`src/rtl/square_shift_add_if.sv`:
```
// Start/done handshake bundle for the shift-and-add squarer.
interface square_shift_add_if #(
   parameter int unsigned WIDTH = 32
);
   logic             start;
   logic [WIDTH-1:0] x;
   logic [WIDTH-1:0] y;
   logic             done;
   logic             overflow;
   logic             busy;

   modport master (
      output start, x,
      input  y, done, overflow, busy
   );

   modport slave (
      input  start, x,
      output y, done, overflow, busy
   );
endinterface

```
`src/rtl/square_shift_add.sv`:
```
// Iterative squarer: |x|^2 over WIDTH shift-and-add steps, saturating to the
// positive signed range with an overflow flag.
module square_shift_add #(
   parameter int unsigned WIDTH = 32
) (
   input logic              clk,
   input logic              rst,
   square_shift_add_if.slave bus
);
   localparam int unsigned CW = $clog2(WIDTH + 1);

   typedef enum logic {IDLE, RUN} state_t;

   state_t               state, state_n;
   logic [2*WIDTH-1:0]   mcand, mcand_n;
   logic [2*WIDTH-1:0]   acc, acc_n;
   logic [WIDTH-1:0]     mplier, mplier_n;
   logic [WIDTH-1:0]     y_q, y_n;
   logic [WIDTH-1:0]     a;
   logic [CW-1:0]        cnt, cnt_n;
   logic                 ov_q, ov_n;
   logic                 done_q, done_n;

   // Most negative input wraps to 2^(WIDTH-1), which is exactly its magnitude.
   always_comb a = bus.x[WIDTH-1] ? (~bus.x + 1'b1) : bus.x;

   always_comb begin
      state_n  = state;
      mcand_n  = mcand;
      acc_n    = acc;
      mplier_n = mplier;
      cnt_n    = cnt;
      y_n      = y_q;
      ov_n     = ov_q;
      done_n   = 1'b0;
      case (state)
         IDLE: begin
            if (bus.start) begin
               mcand_n  = {{WIDTH{1'b0}}, a};
               mplier_n = a;
               acc_n    = '0;
               cnt_n    = '0;
               state_n  = RUN;
            end
         end
         RUN: begin
            // The cycle after the last step only resolves saturation.
            if (cnt == CW'(WIDTH)) begin
               ov_n    = |acc[2*WIDTH-1:WIDTH-1];
               y_n     = ov_n ? {1'b0, {(WIDTH-1){1'b1}}} : acc[WIDTH-1:0];
               done_n  = 1'b1;
               state_n = IDLE;
            end else begin
               if (mplier[0]) acc_n = acc + mcand;
               mcand_n  = mcand << 1;
               mplier_n = mplier >> 1;
               cnt_n    = cnt + 1'b1;
            end
         end
         default: state_n = IDLE;
      endcase
   end

   always_ff @(posedge clk) begin
      if (!rst) begin
         state  <= IDLE;
         mcand  <= '0;
         acc    <= '0;
         mplier <= '0;
         cnt    <= '0;
         y_q    <= '0;
         ov_q   <= 1'b0;
         done_q <= 1'b0;
      end else begin
         state  <= state_n;
         mcand  <= mcand_n;
         acc    <= acc_n;
         mplier <= mplier_n;
         cnt    <= cnt_n;
         y_q    <= y_n;
         ov_q   <= ov_n;
         done_q <= done_n;
      end
   end

   assign bus.y        = y_q;
   assign bus.done     = done_q;
   assign bus.overflow = ov_q;
   assign bus.busy     = (state == RUN);
endmodule

```
`src/flat_wrapper.sv`:
```
// flat-port wrapper written by rule: the top's interface ports become plain ports
module square_shift_add_flat 
#(
   parameter int unsigned WIDTH = 32
)
  (clk, rst, bus_start, bus_x, bus_y, bus_done, bus_overflow, bus_busy);
  square_shift_add_if #(.WIDTH(WIDTH)) bus_i ();
  input logic clk;
  input logic rst;
  input wire logic [$bits(bus_i.start)-1:0] bus_start;
  input wire logic [$bits(bus_i.x)-1:0] bus_x;
  output wire logic [$bits(bus_i.y)-1:0] bus_y;
  output wire logic [$bits(bus_i.done)-1:0] bus_done;
  output wire logic [$bits(bus_i.overflow)-1:0] bus_overflow;
  output wire logic [$bits(bus_i.busy)-1:0] bus_busy;
  assign bus_i.start = bus_start;
  assign bus_i.x = bus_x;
  assign bus_y = bus_i.y;
  assign bus_done = bus_i.done;
  assign bus_overflow = bus_i.overflow;
  assign bus_busy = bus_i.busy;
  square_shift_add #(.WIDTH(WIDTH)) u_core (.clk(clk), .rst(rst), .bus(bus_i));
endmodule
```
`config.mk`:
```
export PLATFORM = asap7
export DESIGN_NAME = square_shift_add_flat
export DESIGN_NICKNAME = d
export VERILOG_FILES = /design/src/rtl/square_shift_add_if.sv /design/src/rtl/square_shift_add.sv /design/src/flat_wrapper.sv
export SDC_FILE = /design/constraint.sdc
export NUM_CORES = 1
export LEC_CHECK = 0
export ABC_AREA = 1
export BUFFER_PORTS_ARGS = -buffer_cell BUFx2_ASAP7_75t_R
export CAP_MARGIN = 20
export CORE_UTILIZATION = 55
export CORNER = BC
export DETAILED_ROUTE_END_ITERATION = 8
export PLACE_DENSITY = 0.74
export SLEW_MARGIN = 10
export SYNTH_ARGS = -nofsm -noshare
export SYNTH_HDL_FRONTEND = slang
export SYNTH_SLANG_ARGS = --single-unit
```
`constraint.sdc`:
```
# times in ps, capacitances in fF
create_clock -name clk -period 480 [get_ports clk]
set_input_delay 96 -clock clk [delete_from_list [all_inputs] [get_ports clk]]
set_output_delay 96 -clock clk [all_outputs]
set_load 2 [all_outputs]
```
After elaboration in Yosys (flattened, before gate mapping)
Index checks and enable logic that the tools add are counted.

Bits of input ports: 35. Output and inout bits: 35. ROM bits: 0. Register bits: 201. Bits in writable memories: 0. Logic and storage cells: 41. Latch bits: 0. Memories: 0.

Magnitude comparators: 0. Reduce and logical (&&, ||, !) cells: 5. Bitwise gates (word level): 2. Multiply operators: 0. Mux-type cells: 19. Equality and inequality tests: 4. $add $sub $neg: 3. Shift-type cells: 0. Divide/modulo/power cells: 0.

Operator list (number): $mux 64 (5); $pmux 64 s2 (2); $mux 32 (4); $add 64x64->64 (1); $pmux 32 s2 (1); $reduce_or 33->1 (1); $add 32x1->32 const B (1); $not 32->32 (1); $mux 6 (2); $pmux 6 s2 (1); $add 6x1->6 const B (1); $eq 6x6->1 const B (1); $ne 2x2->1 const B (3); $reduce_and 2->1 (3); $mux 1 (3); $reduce_and 3->1 (1); $pmux 1 s2 (1); $not 1->1 (1).

Longest topological paths before layout
Gate-level depths: netlist of run 1.

Depth in word-level cells: 5. Depth in mapped cells: 14. Depth with buffers taken out: 13.

Least setup slack after synthesis of run 1
No wires, ideal clock.

Path kind: input port to flip-flop. Start point: input bus_x[1]. End point: register u_core.mcand[27]. Path buffers: 0. Arrival time: 264.3 ps. Setup slack: 200.4 ps. Cell stages on the path: 13. Path through: NOR2x1 -> AND2x2 -> INVx2 -> NOR2x2 -> NAND2x2 -> INVx2 -> NAND3x1 -> NOR3x2 -> AOI21x1 -> INVx1 -> NAND2x1 -> NAND2x1 -> AOI21x1.

Longest elaborated chain between the ends: 5.

RTL lines: start: declaration (RTL line flat_wrapper.sv:11) `input wire logic [$bits(bus_i.x)-1:0] bus_x;`; $not 32->32 (RTL line square_shift_add.sv:25) `always_comb a = bus.x[WIDTH-1] ? (~bus.x + 1'b1) : bus.x;`; $add 32x1->32 (RTL line square_shift_add.sv:25); $mux 32 (RTL line square_shift_add.sv:25); $mux 64 (RTL line square_shift_add.sv:38) `if (bus.start) begin`; $pmux 64 s2 (RTL line square_shift_add.sv:36) `case (state)`; end signal: assignment (RTL line square_shift_add.sv:76) `mcand <= mcand_n;`; end: declaration (RTL line square_shift_add.sv:15) `logic [2*WIDTH-1:0] mcand, mcand_n;`.

No other way between the ends. The select of a mux whose other input is x is not followed. A chain may end at the register's enable or synchronous reset.

Worst setup path in the final report of run 1
Start point: register u_core.state (netlist: u_core.bus.busy). End point: register u_core.acc[15].

Longest elaborated chain between the ends: 3.

RTL lines: start: declaration (RTL line square_shift_add.sv:14) `state_t state, state_n;`; start signal: assignment (RTL line square_shift_add.sv:75) `state <= state_n;`; $not 1->1 (RTL line square_shift_add.sv:36); $ne 2x2->1 (no line); $reduce_and 3->1 (no line); end signal: assignment (RTL line square_shift_add.sv:77) `acc <= acc_n;`; end: declaration (RTL line square_shift_add.sv:16) `logic [2*WIDTH-1:0] acc, acc_n;`.

Several ways; a longest one is shown, not always the timed one.

==> results of run 1 <==
==> power groups by stage <==
stage	registers [uW]	logic, uW	clock network (uW)
floorplan	705	267	0
finish	698	285	654
global route	700	296	678
global placement	717	279	0
CTS	699	282	660
detailed placement	718	282	0
==> sequential cells by signal, indices dropped and copies added, names as in the netlist <==
name,cells
u_core.acc,64
u_core.bus.busy,1
u_core.bus.done,1
u_core.bus.overflow,1
u_core.bus.y,31
u_core.cnt,6
u_core.mcand,64
u_core.mplier,32
==> per-stage QoR <==
stage / hold WS [ps] / total power, uW / cell area (um2)
after floorplan: 39.4 / 972 / 251
after global placement: 41.3 / 996 / 254
after detailed placement: 41.0 / 999 / 254
after CTS: 41.7 / 1640 / 262
after global routing: 43.3 / 1670 / 262
final: 41.6 / 1640 / 262
==> cell usage in the layout (no fill, tap or decap), types with 10 or more instances in the layout <==
cell                  netlist  layout
AOI221x1_ASAP7_75t_R       22      22
INVx2_ASAP7_75t_R          11      11
XNOR2x2_ASAP7_75t_R        22      22
BUFx2_ASAP7_75t_R          72      71
BUFx3_ASAP7_75t_R          26      10
XOR2x2_ASAP7_75t_R         56      56
NAND3x1_ASAP7_75t_R        16      16
OA21x2_ASAP7_75t_R        102     102
INVx1_ASAP7_75t_R         312     311
DFFHQNx1_ASAP7_75t_R      200     199
NAND2x1_ASAP7_75t_R       247     247
BUFx16f_ASAP7_75t_R         0      16
OR2x2_ASAP7_75t_R          37      37
AOI21x1_ASAP7_75t_R       303     303
NAND2x2_ASAP7_75t_R        11      11
AO22x1_ASAP7_75t_R         34      34
NOR2x1_ASAP7_75t_R        220     220
AND2x2_ASAP7_75t_R         76      76
AND3x1_ASAP7_75t_R         59      59
MAJx2_ASAP7_75t_R          15      15
OAI21x1_ASAP7_75t_R       205     205
AO21x1_ASAP7_75t_R        121     121
==> kinds of logic after synthesis <==
logic type	after synthesis	share of synthesized area [%]
DFF	200	23.2
xor gates and xnor gates	78	4.98
AOI/OAI and AO/OA	796	36.0
and+or+nand+nor	705	25.9
other	1	0.0174
adders and majority gates	16	0.865
buffers and inverters	429	9.09
==> layout make-up <==
cell class	count	area, um2
well taps	156	4.55
repair buffers	81	6.27
clock buffers	21	5.76
fillers	2434	187
multi-input cells	1595	170
flip-flops and latches	200	58.3
inverters	325	14.5
clock inverters	11	2.68
tie cells	1	0.0437
==> path summary, 6_finish.rpt <==
kind,to,from,cells after the start,slack [ps]
worst max register to register,u_core.acc[15],u_core.bus.busy,7,75
worst min-delay path,u_core.mplier[3],u_core.mplier[3],1,42
worst max-delay path,u_core.acc[15],u_core.bus.busy,7,75
worst min register to register,u_core.mplier[3],u_core.mplier[3],1,42
==> worst max-delay path: stages (launching register included) <==
cell and delay (ps):
DFFHQNx2_ASAP7_75t_R 45, BUFx3_ASAP7_75t_R 39, NOR2x1_ASAP7_75t_R 76, AND2x2_ASAP7_75t_R 65, INVx5_ASAP7_75t_R 57, NOR2x1_ASAP7_75t_R 21, AO21x1_ASAP7_75t_R 19, AND2x2_ASAP7_75t_R 15
==> routing by layer <==
metal | routed length, um | global-route usage [%]
M2 | 2270 | 30.8
M3 | 2570 | 23.1
M4 | 528 | 2.13
M5 | 85 | 2.10
M6 | 2 | 0
M7 | 5 | 0.102
==> results list, run 1 <==
- Switch share: between 30 and 40%
- Total gr overflow: 0
- Across all setup checks in the final design, the least slack found is between 70 and 80 ps.
- CTS Buffer Depth: 2
* Initial cell density of the core: 55.9%
- Yosys cell types: 42
- The via count of the first global-routing pass is roughly 17000.
- Once layout is complete, the cells apart from fillers number 2390.
- The routed layout has about 18000 vias.
- The first global-routing pass estimated about 8500 um of wire.
- In the global route stage, overall resource usage came out at 12.0%.
- For the pin with the worst max-slew slack, the measured transition is between 200 and 300 ps.
* Die outline height: ~23 um
* Arrival time of the worst setup path: approximately 460 ps
- Post-CTS setup buffer count: 0
- After routing, the total negative slack on setup checks comes to 0 ps.
- Part of the power in combinational logic: between 10% and 20%
* Setup Crit Path Kind: register to register
- Dividing total power by cell area gives a power density of 6240 mW/mm2.
- Total Nets Final: around 2300
* Average wire length per cell after detail routing: about 2.3 um
- Setup clock skew after layout: around 7.0 ps
- After layout, the worst path uses 84.4% of the clock period.
- After clock tree synthesis, the repair step resized 0 gates.
- Kind of end point of the critical path: register
- Measured on the finished design, the core utilization comes to a little under 60%.
- The number of max-slew violations in the final report was 0.
- In this run, the number of DRC markers left after iteration 0 of detailed routing was between 200 and 300.
- Max VDD drop: around 3600 uV
* Post-synthesis instance total: ~2200
- 0 antenna diodes ended up in the layout.
* Placeable core area: about 450 um2
- Clk sinks: 200
- OpenSTA, run right after detailed placement, puts the worst setup slack at slightly below 100 ps.
- The commonest cells after synthesis are INVx1_ASAP7_75t_R, AOI21x1_ASAP7_75t_R, NAND2x1_ASAP7_75t_R.
- Count of endpoints failing hold in the final timing report: 0
- Along the worst path, the maximum fanout reaches 75.
* Type of the tightest min-delay check: register to register
- Headroom to the max-slew limit: 9.77%
- For this design the static power due to leakage is about 0.16 uW.
* Number of flip-flops and latches in the synthesized netlist: 200
- Worst setup SP type: register
* PortBufs: approximately 70
* Number of DRC violations after detailed routing: 0
- In this run the cell area of the synthesized design comes to 251 um2.
* Total Die Area: ~550 um2
- TritonCTS built the clock tree.
* Cell Int Power: between 1000 and 1500 uW
- The number of hold buffers added after CTS was 0.
- Dividing the synthesized area by the synthesized cell count gives about 0.11 um2.
- Setup repair after global routing left no endpoint under its margin.
* Most repeated cell in the gate-level netlist after synthesis: INVx1_ASAP7_75t_R
- Time the worst path needs with I/O delays and setup: about 400 ps
- Initial DRT Pass Iterations: 4
- The root buffer cell chosen for the clock tree is BUFx8_ASAP7_75t_R.
- Setup violations remaining at the end of the flow were counted as 0.
- Across the run, the number of max-cap violations was 0.
- Clock buffers created by TritonCTS: 17
- The analysis attributes to net switching a power of ~490 uW.
- Status: finished, final reports clean
* IO Count: 70
* Half-perimeter wire length of the detailed placement result: 4350 um
- Sequential cell area fraction in the yosys report: between 20% and 30%
* Top_reg_cell synth: DFFHQNx1_ASAP7_75t_R
* Placer congestion estimate: 0.658
- Yosys attributes the largest share of cell area to DFFHQNx1_ASAP7_75t_R, AOI21x1_ASAP7_75t_R, OAI21x1_ASAP7_75t_R.
* Area share of the largest cell type after synthesis: approximately 23%
- The final layout contains routed wiring with a total length of ~5500 um.
- Maximum number of pins on one net before global-route repair: 99
- Share of post-route cells with drive strength above 1: around a fifth
- The count of nets left with antenna violations once routing finished came out at 0.
- Sequential cells account for 42.7% of the total power.
* Syn nets: between 2000 and 2500
- Clock-pin slew was measured on the worst setup and hold paths at between 10 and 15 ps.
- X dimension of the die: 23.4 um
- Area overhead of the layout relative to synthesis: 4.35%
- Static timing analysis puts the maximum clock frequency at between 2 and 2.5 GHz.
- Summed over all instances, the cell type with the most area after synthesis is DFFHQNx1_ASAP7_75t_R.
- Total of warnings raised by yosys: 1
- Clock latency on the worst-skew pair, taken at its later pin, is around 64 ps.
* Rows: 78
- Dividing the detail-routed via count by the number of cells gives slightly below 8.
* Critical path required time: ~540 ps
- Of all flip-flops after synthesis, the portion carrying an async set or reset was 0%.
- After detailed placement, the design holds a cell count of approximately 2400.
- The clock network is responsible for 39.9% of the overall power.
* Depth of the CTS H-tree: 4
(Power assumes the default switching activity.)
==> inputs of run 2 (changes only) <==
clock period = 375 ps   (was 480 ps; I/O delays follow)
==> run 2 against run 1 <==
Compared with the run above: global-route usage is 0.057 points lower; register-to-register slack is essentially flat; design area up 0.29%; wire length is 0.53% lower; sequential share of layout area decreased by 0.065 points; critical path depth unchanged.
==> results list, run 2 (synthesis results as in run 1) <==
- Status: finished, final reports clean
- For this run, the slowest stage of the critical path takes ~51 ps.
* PortBufs: just under 70
- Worst setup SP type: register
- Worst path setup slack after routing: ~76 ps
* Post-CTS setup buffer count: 0
* Share of post-route cells with drive strength above 1: between 20% and 30%
- Total Die Area: around 550 um2
- M3 wire length: 2540 um
- Subtracting the final worst setup slack from the clock period gives between 200 and 300 ps.
* Worst-path cell with the longest stage delay: BUFx3_ASAP7_75t_R
- The number of max-slew violations in the final report is 0.
- Leakage power summed over all cells: between 0.15 and 0.2 uW
* Detailed Route WL: 5440 um
- CTS Buffer Depth: 2
- Fill cell count: 2413
- At the placement stage, the worst setup path has a slack of roughly 80 ps.
- Using the TritonRoute via totals, the vias-per-cell ratio works out to 7.66.
- Worst reg2reg path depth: 7
* Type of the tightest min-delay check: input port to register
- The first global-routing pass estimated approximately 8500 um of wire.
* Clock network latency to the later pin of the worst-skew pair: around 64 ps
- Kind of end point of the critical path: register
- Rows: slightly below 80
* Worst hold path cell count: 4
- Total Nets Final: approximately 2300
* Total global-route track usage: 11.9%
- IO Count: 70
- Maxcap violations: 0
- Total gr overflow: 0
- Worst R2R Setup Slack: between 70 and 80 ps
- Crit Path Max Fanout: 74
* Most frequent standard cell in the layout excluding fill and tap cells: INVx1_ASAP7_75t_R
- Headroom to the max-slew limit: between 30% and 40%
- The design draws around 2100 uW.
- Compared with the post-synthesis result, the final layout area differs by 4.66%.
- For this configuration, the core starts out at a cell density of 55.9%.
* Depth of the CTS H-tree: 4
- The via count of the first global-routing pass came to roughly 17000.
- M4 wire len: approximately 540 um
- Detailed-route via count: 18400
- Number of DRC violations after detailed routing: 0
- Commonest cells after routing, fill and taps aside: INVx1_ASAP7_75t_R, AOI21x1_ASAP7_75t_R, NAND2x1_ASAP7_75t_R, NOR2x1_ASAP7_75t_R, OAI21x1_ASAP7_75t_R
- Final TNS setup: 0 ps
* TritonCTS clock tree: done
- After clock tree synthesis, the repair step resized 0 gates.
- First-iteration detailed-routing DRC count: about 430
- Unrepaired setup endpoints after global routing: false
* Placeable core area: between 400 and 500 um2
- Design area: 263 um2
- Summed over all nets, the half-perimeter wirelength after detailed placement is 4310 um.
- Fmax: ~3.3 GHz
* Post-route fraction of the period consumed by the critical path: between 70% and 80%
- The largest registers in the layout are u_core.acc x64, u_core.mcand x64, u_core.mplier x32.
- After the flow finishes, the layout carries non-filler instances totaling 2396.
- The sequential cells in the finished layout cover a total of 58.3 um2.
- After clock tree synthesis, the clock-pin slew on the worst setup and hold paths is between 10 and 15 ps.
- Setup violations remaining at the end of the flow were counted as 0.
* Clock buffers created by TritonCTS: 17
- Average wire length per cell after detail routing: approximately 2.3 um
* Clk sinks: 200
- Critical path required time: between 400 and 500 ps
- Length of routed wiring on M2: 2270 um
* Power per Cell Area: just over 8000 mW/mm2
* Setup clock skew after layout: ~6.4 ps
- Setup Crit Path Kind: register to register
- Hold_buf cts: 0
* Max VDD drop: roughly 6000 uV
- From left edge to right edge, the die measures 23.4 um.
- The tree is rooted in a BUFx8_ASAP7_75t_R.
- Slew @ Worst Pin: between 200 and 250 ps
- The multi-input combinational cells in the finished layout cover a total of about 170 um2.
- Maximum number of pins on one net before global-route repair: slightly below 100
- Initial DRT Pass Iterations: 4
- Data arrives at the worst endpoint at 347 ps.
- Placer congestion estimate: about 0.66
- Once detail routing completed, the nets flagged for antenna violations numbered 0.
- ANT cells: 0
* Number of placed instances, taps included: ~2400
- Walking the worst path, the cells encountered are BUFx3 -> AND2x2 -> NOR2x2 -> INVx2 -> BUFx6f -> OA21x2 -> AOI221x1.
- The final hold violation count came to 0.
* Die outline height: about 23 um
* Dpl cell area: between 200 and 300 um2
==> run 2: cell types whose count changed in the layout (fill, tap and decap cells not counted), sizes merged <==
cell     before  now
CKINVDC       7    6
INV         329  332
BUF         102  106
==> run 2: area by class of cell <==
type                       instances  share of cell area (%)
timing repair buffer              87                    2.61
clock buffer                      19                    2.21
inverter                         325                    5.51
sequential                       200                    22.2
clock inverter                    13                    1.07
tap                              156                    1.73
tie                                1                  0.0166
multi-input combinational       1595                    64.7
==> run 2: metrics by stage <==
step,util (%),hold WS (ps)
2_1_floorplan,-,39.4
4_1_cts,58.5,35.0
6_report,58.5,38.2
3_5_place_dp,56.6,41.0
5_1_grt,58.5,37.2
3_3_place_gp,56.6,41.2
==> run 2: worst paths after layout <==
| check | start | end |
|---|---|---|
| setup / recovery | u_core.bus.busy | u_core.mplier[13] |
| hold / removal | bus_x[28] | u_core.mcand[28] |
| setup reg to reg | u_core.bus.busy | u_core.mplier[13] |
| hold reg to reg | u_core.mplier[6] | u_core.mplier[6] |
==> run 2: worst max-delay path: cells and delay by family, from the launching register on <==
kind,cells,cell delay [ps]
AOI/OAI and AO/OA,2,31
buffers and inverters,3,128
DFF,1,49
and+or+nand+nor,2,55
==> run 2: report_power, final <==
group	internal, uW	switching [uW]	total [uW]
Combinational	147	216	364
Sequential	850	45.2	895
Clock	484	398	882
Total	1480	660	2140
==> run 2: per-layer routing <==
metal	GRT usage [%]	share of wire, %
M2	30.4	42
M3	22.8	47
M4	2.64	9.8
M5	2.06	1.5
M6	0.0112	0
M7	0.0813	0.074
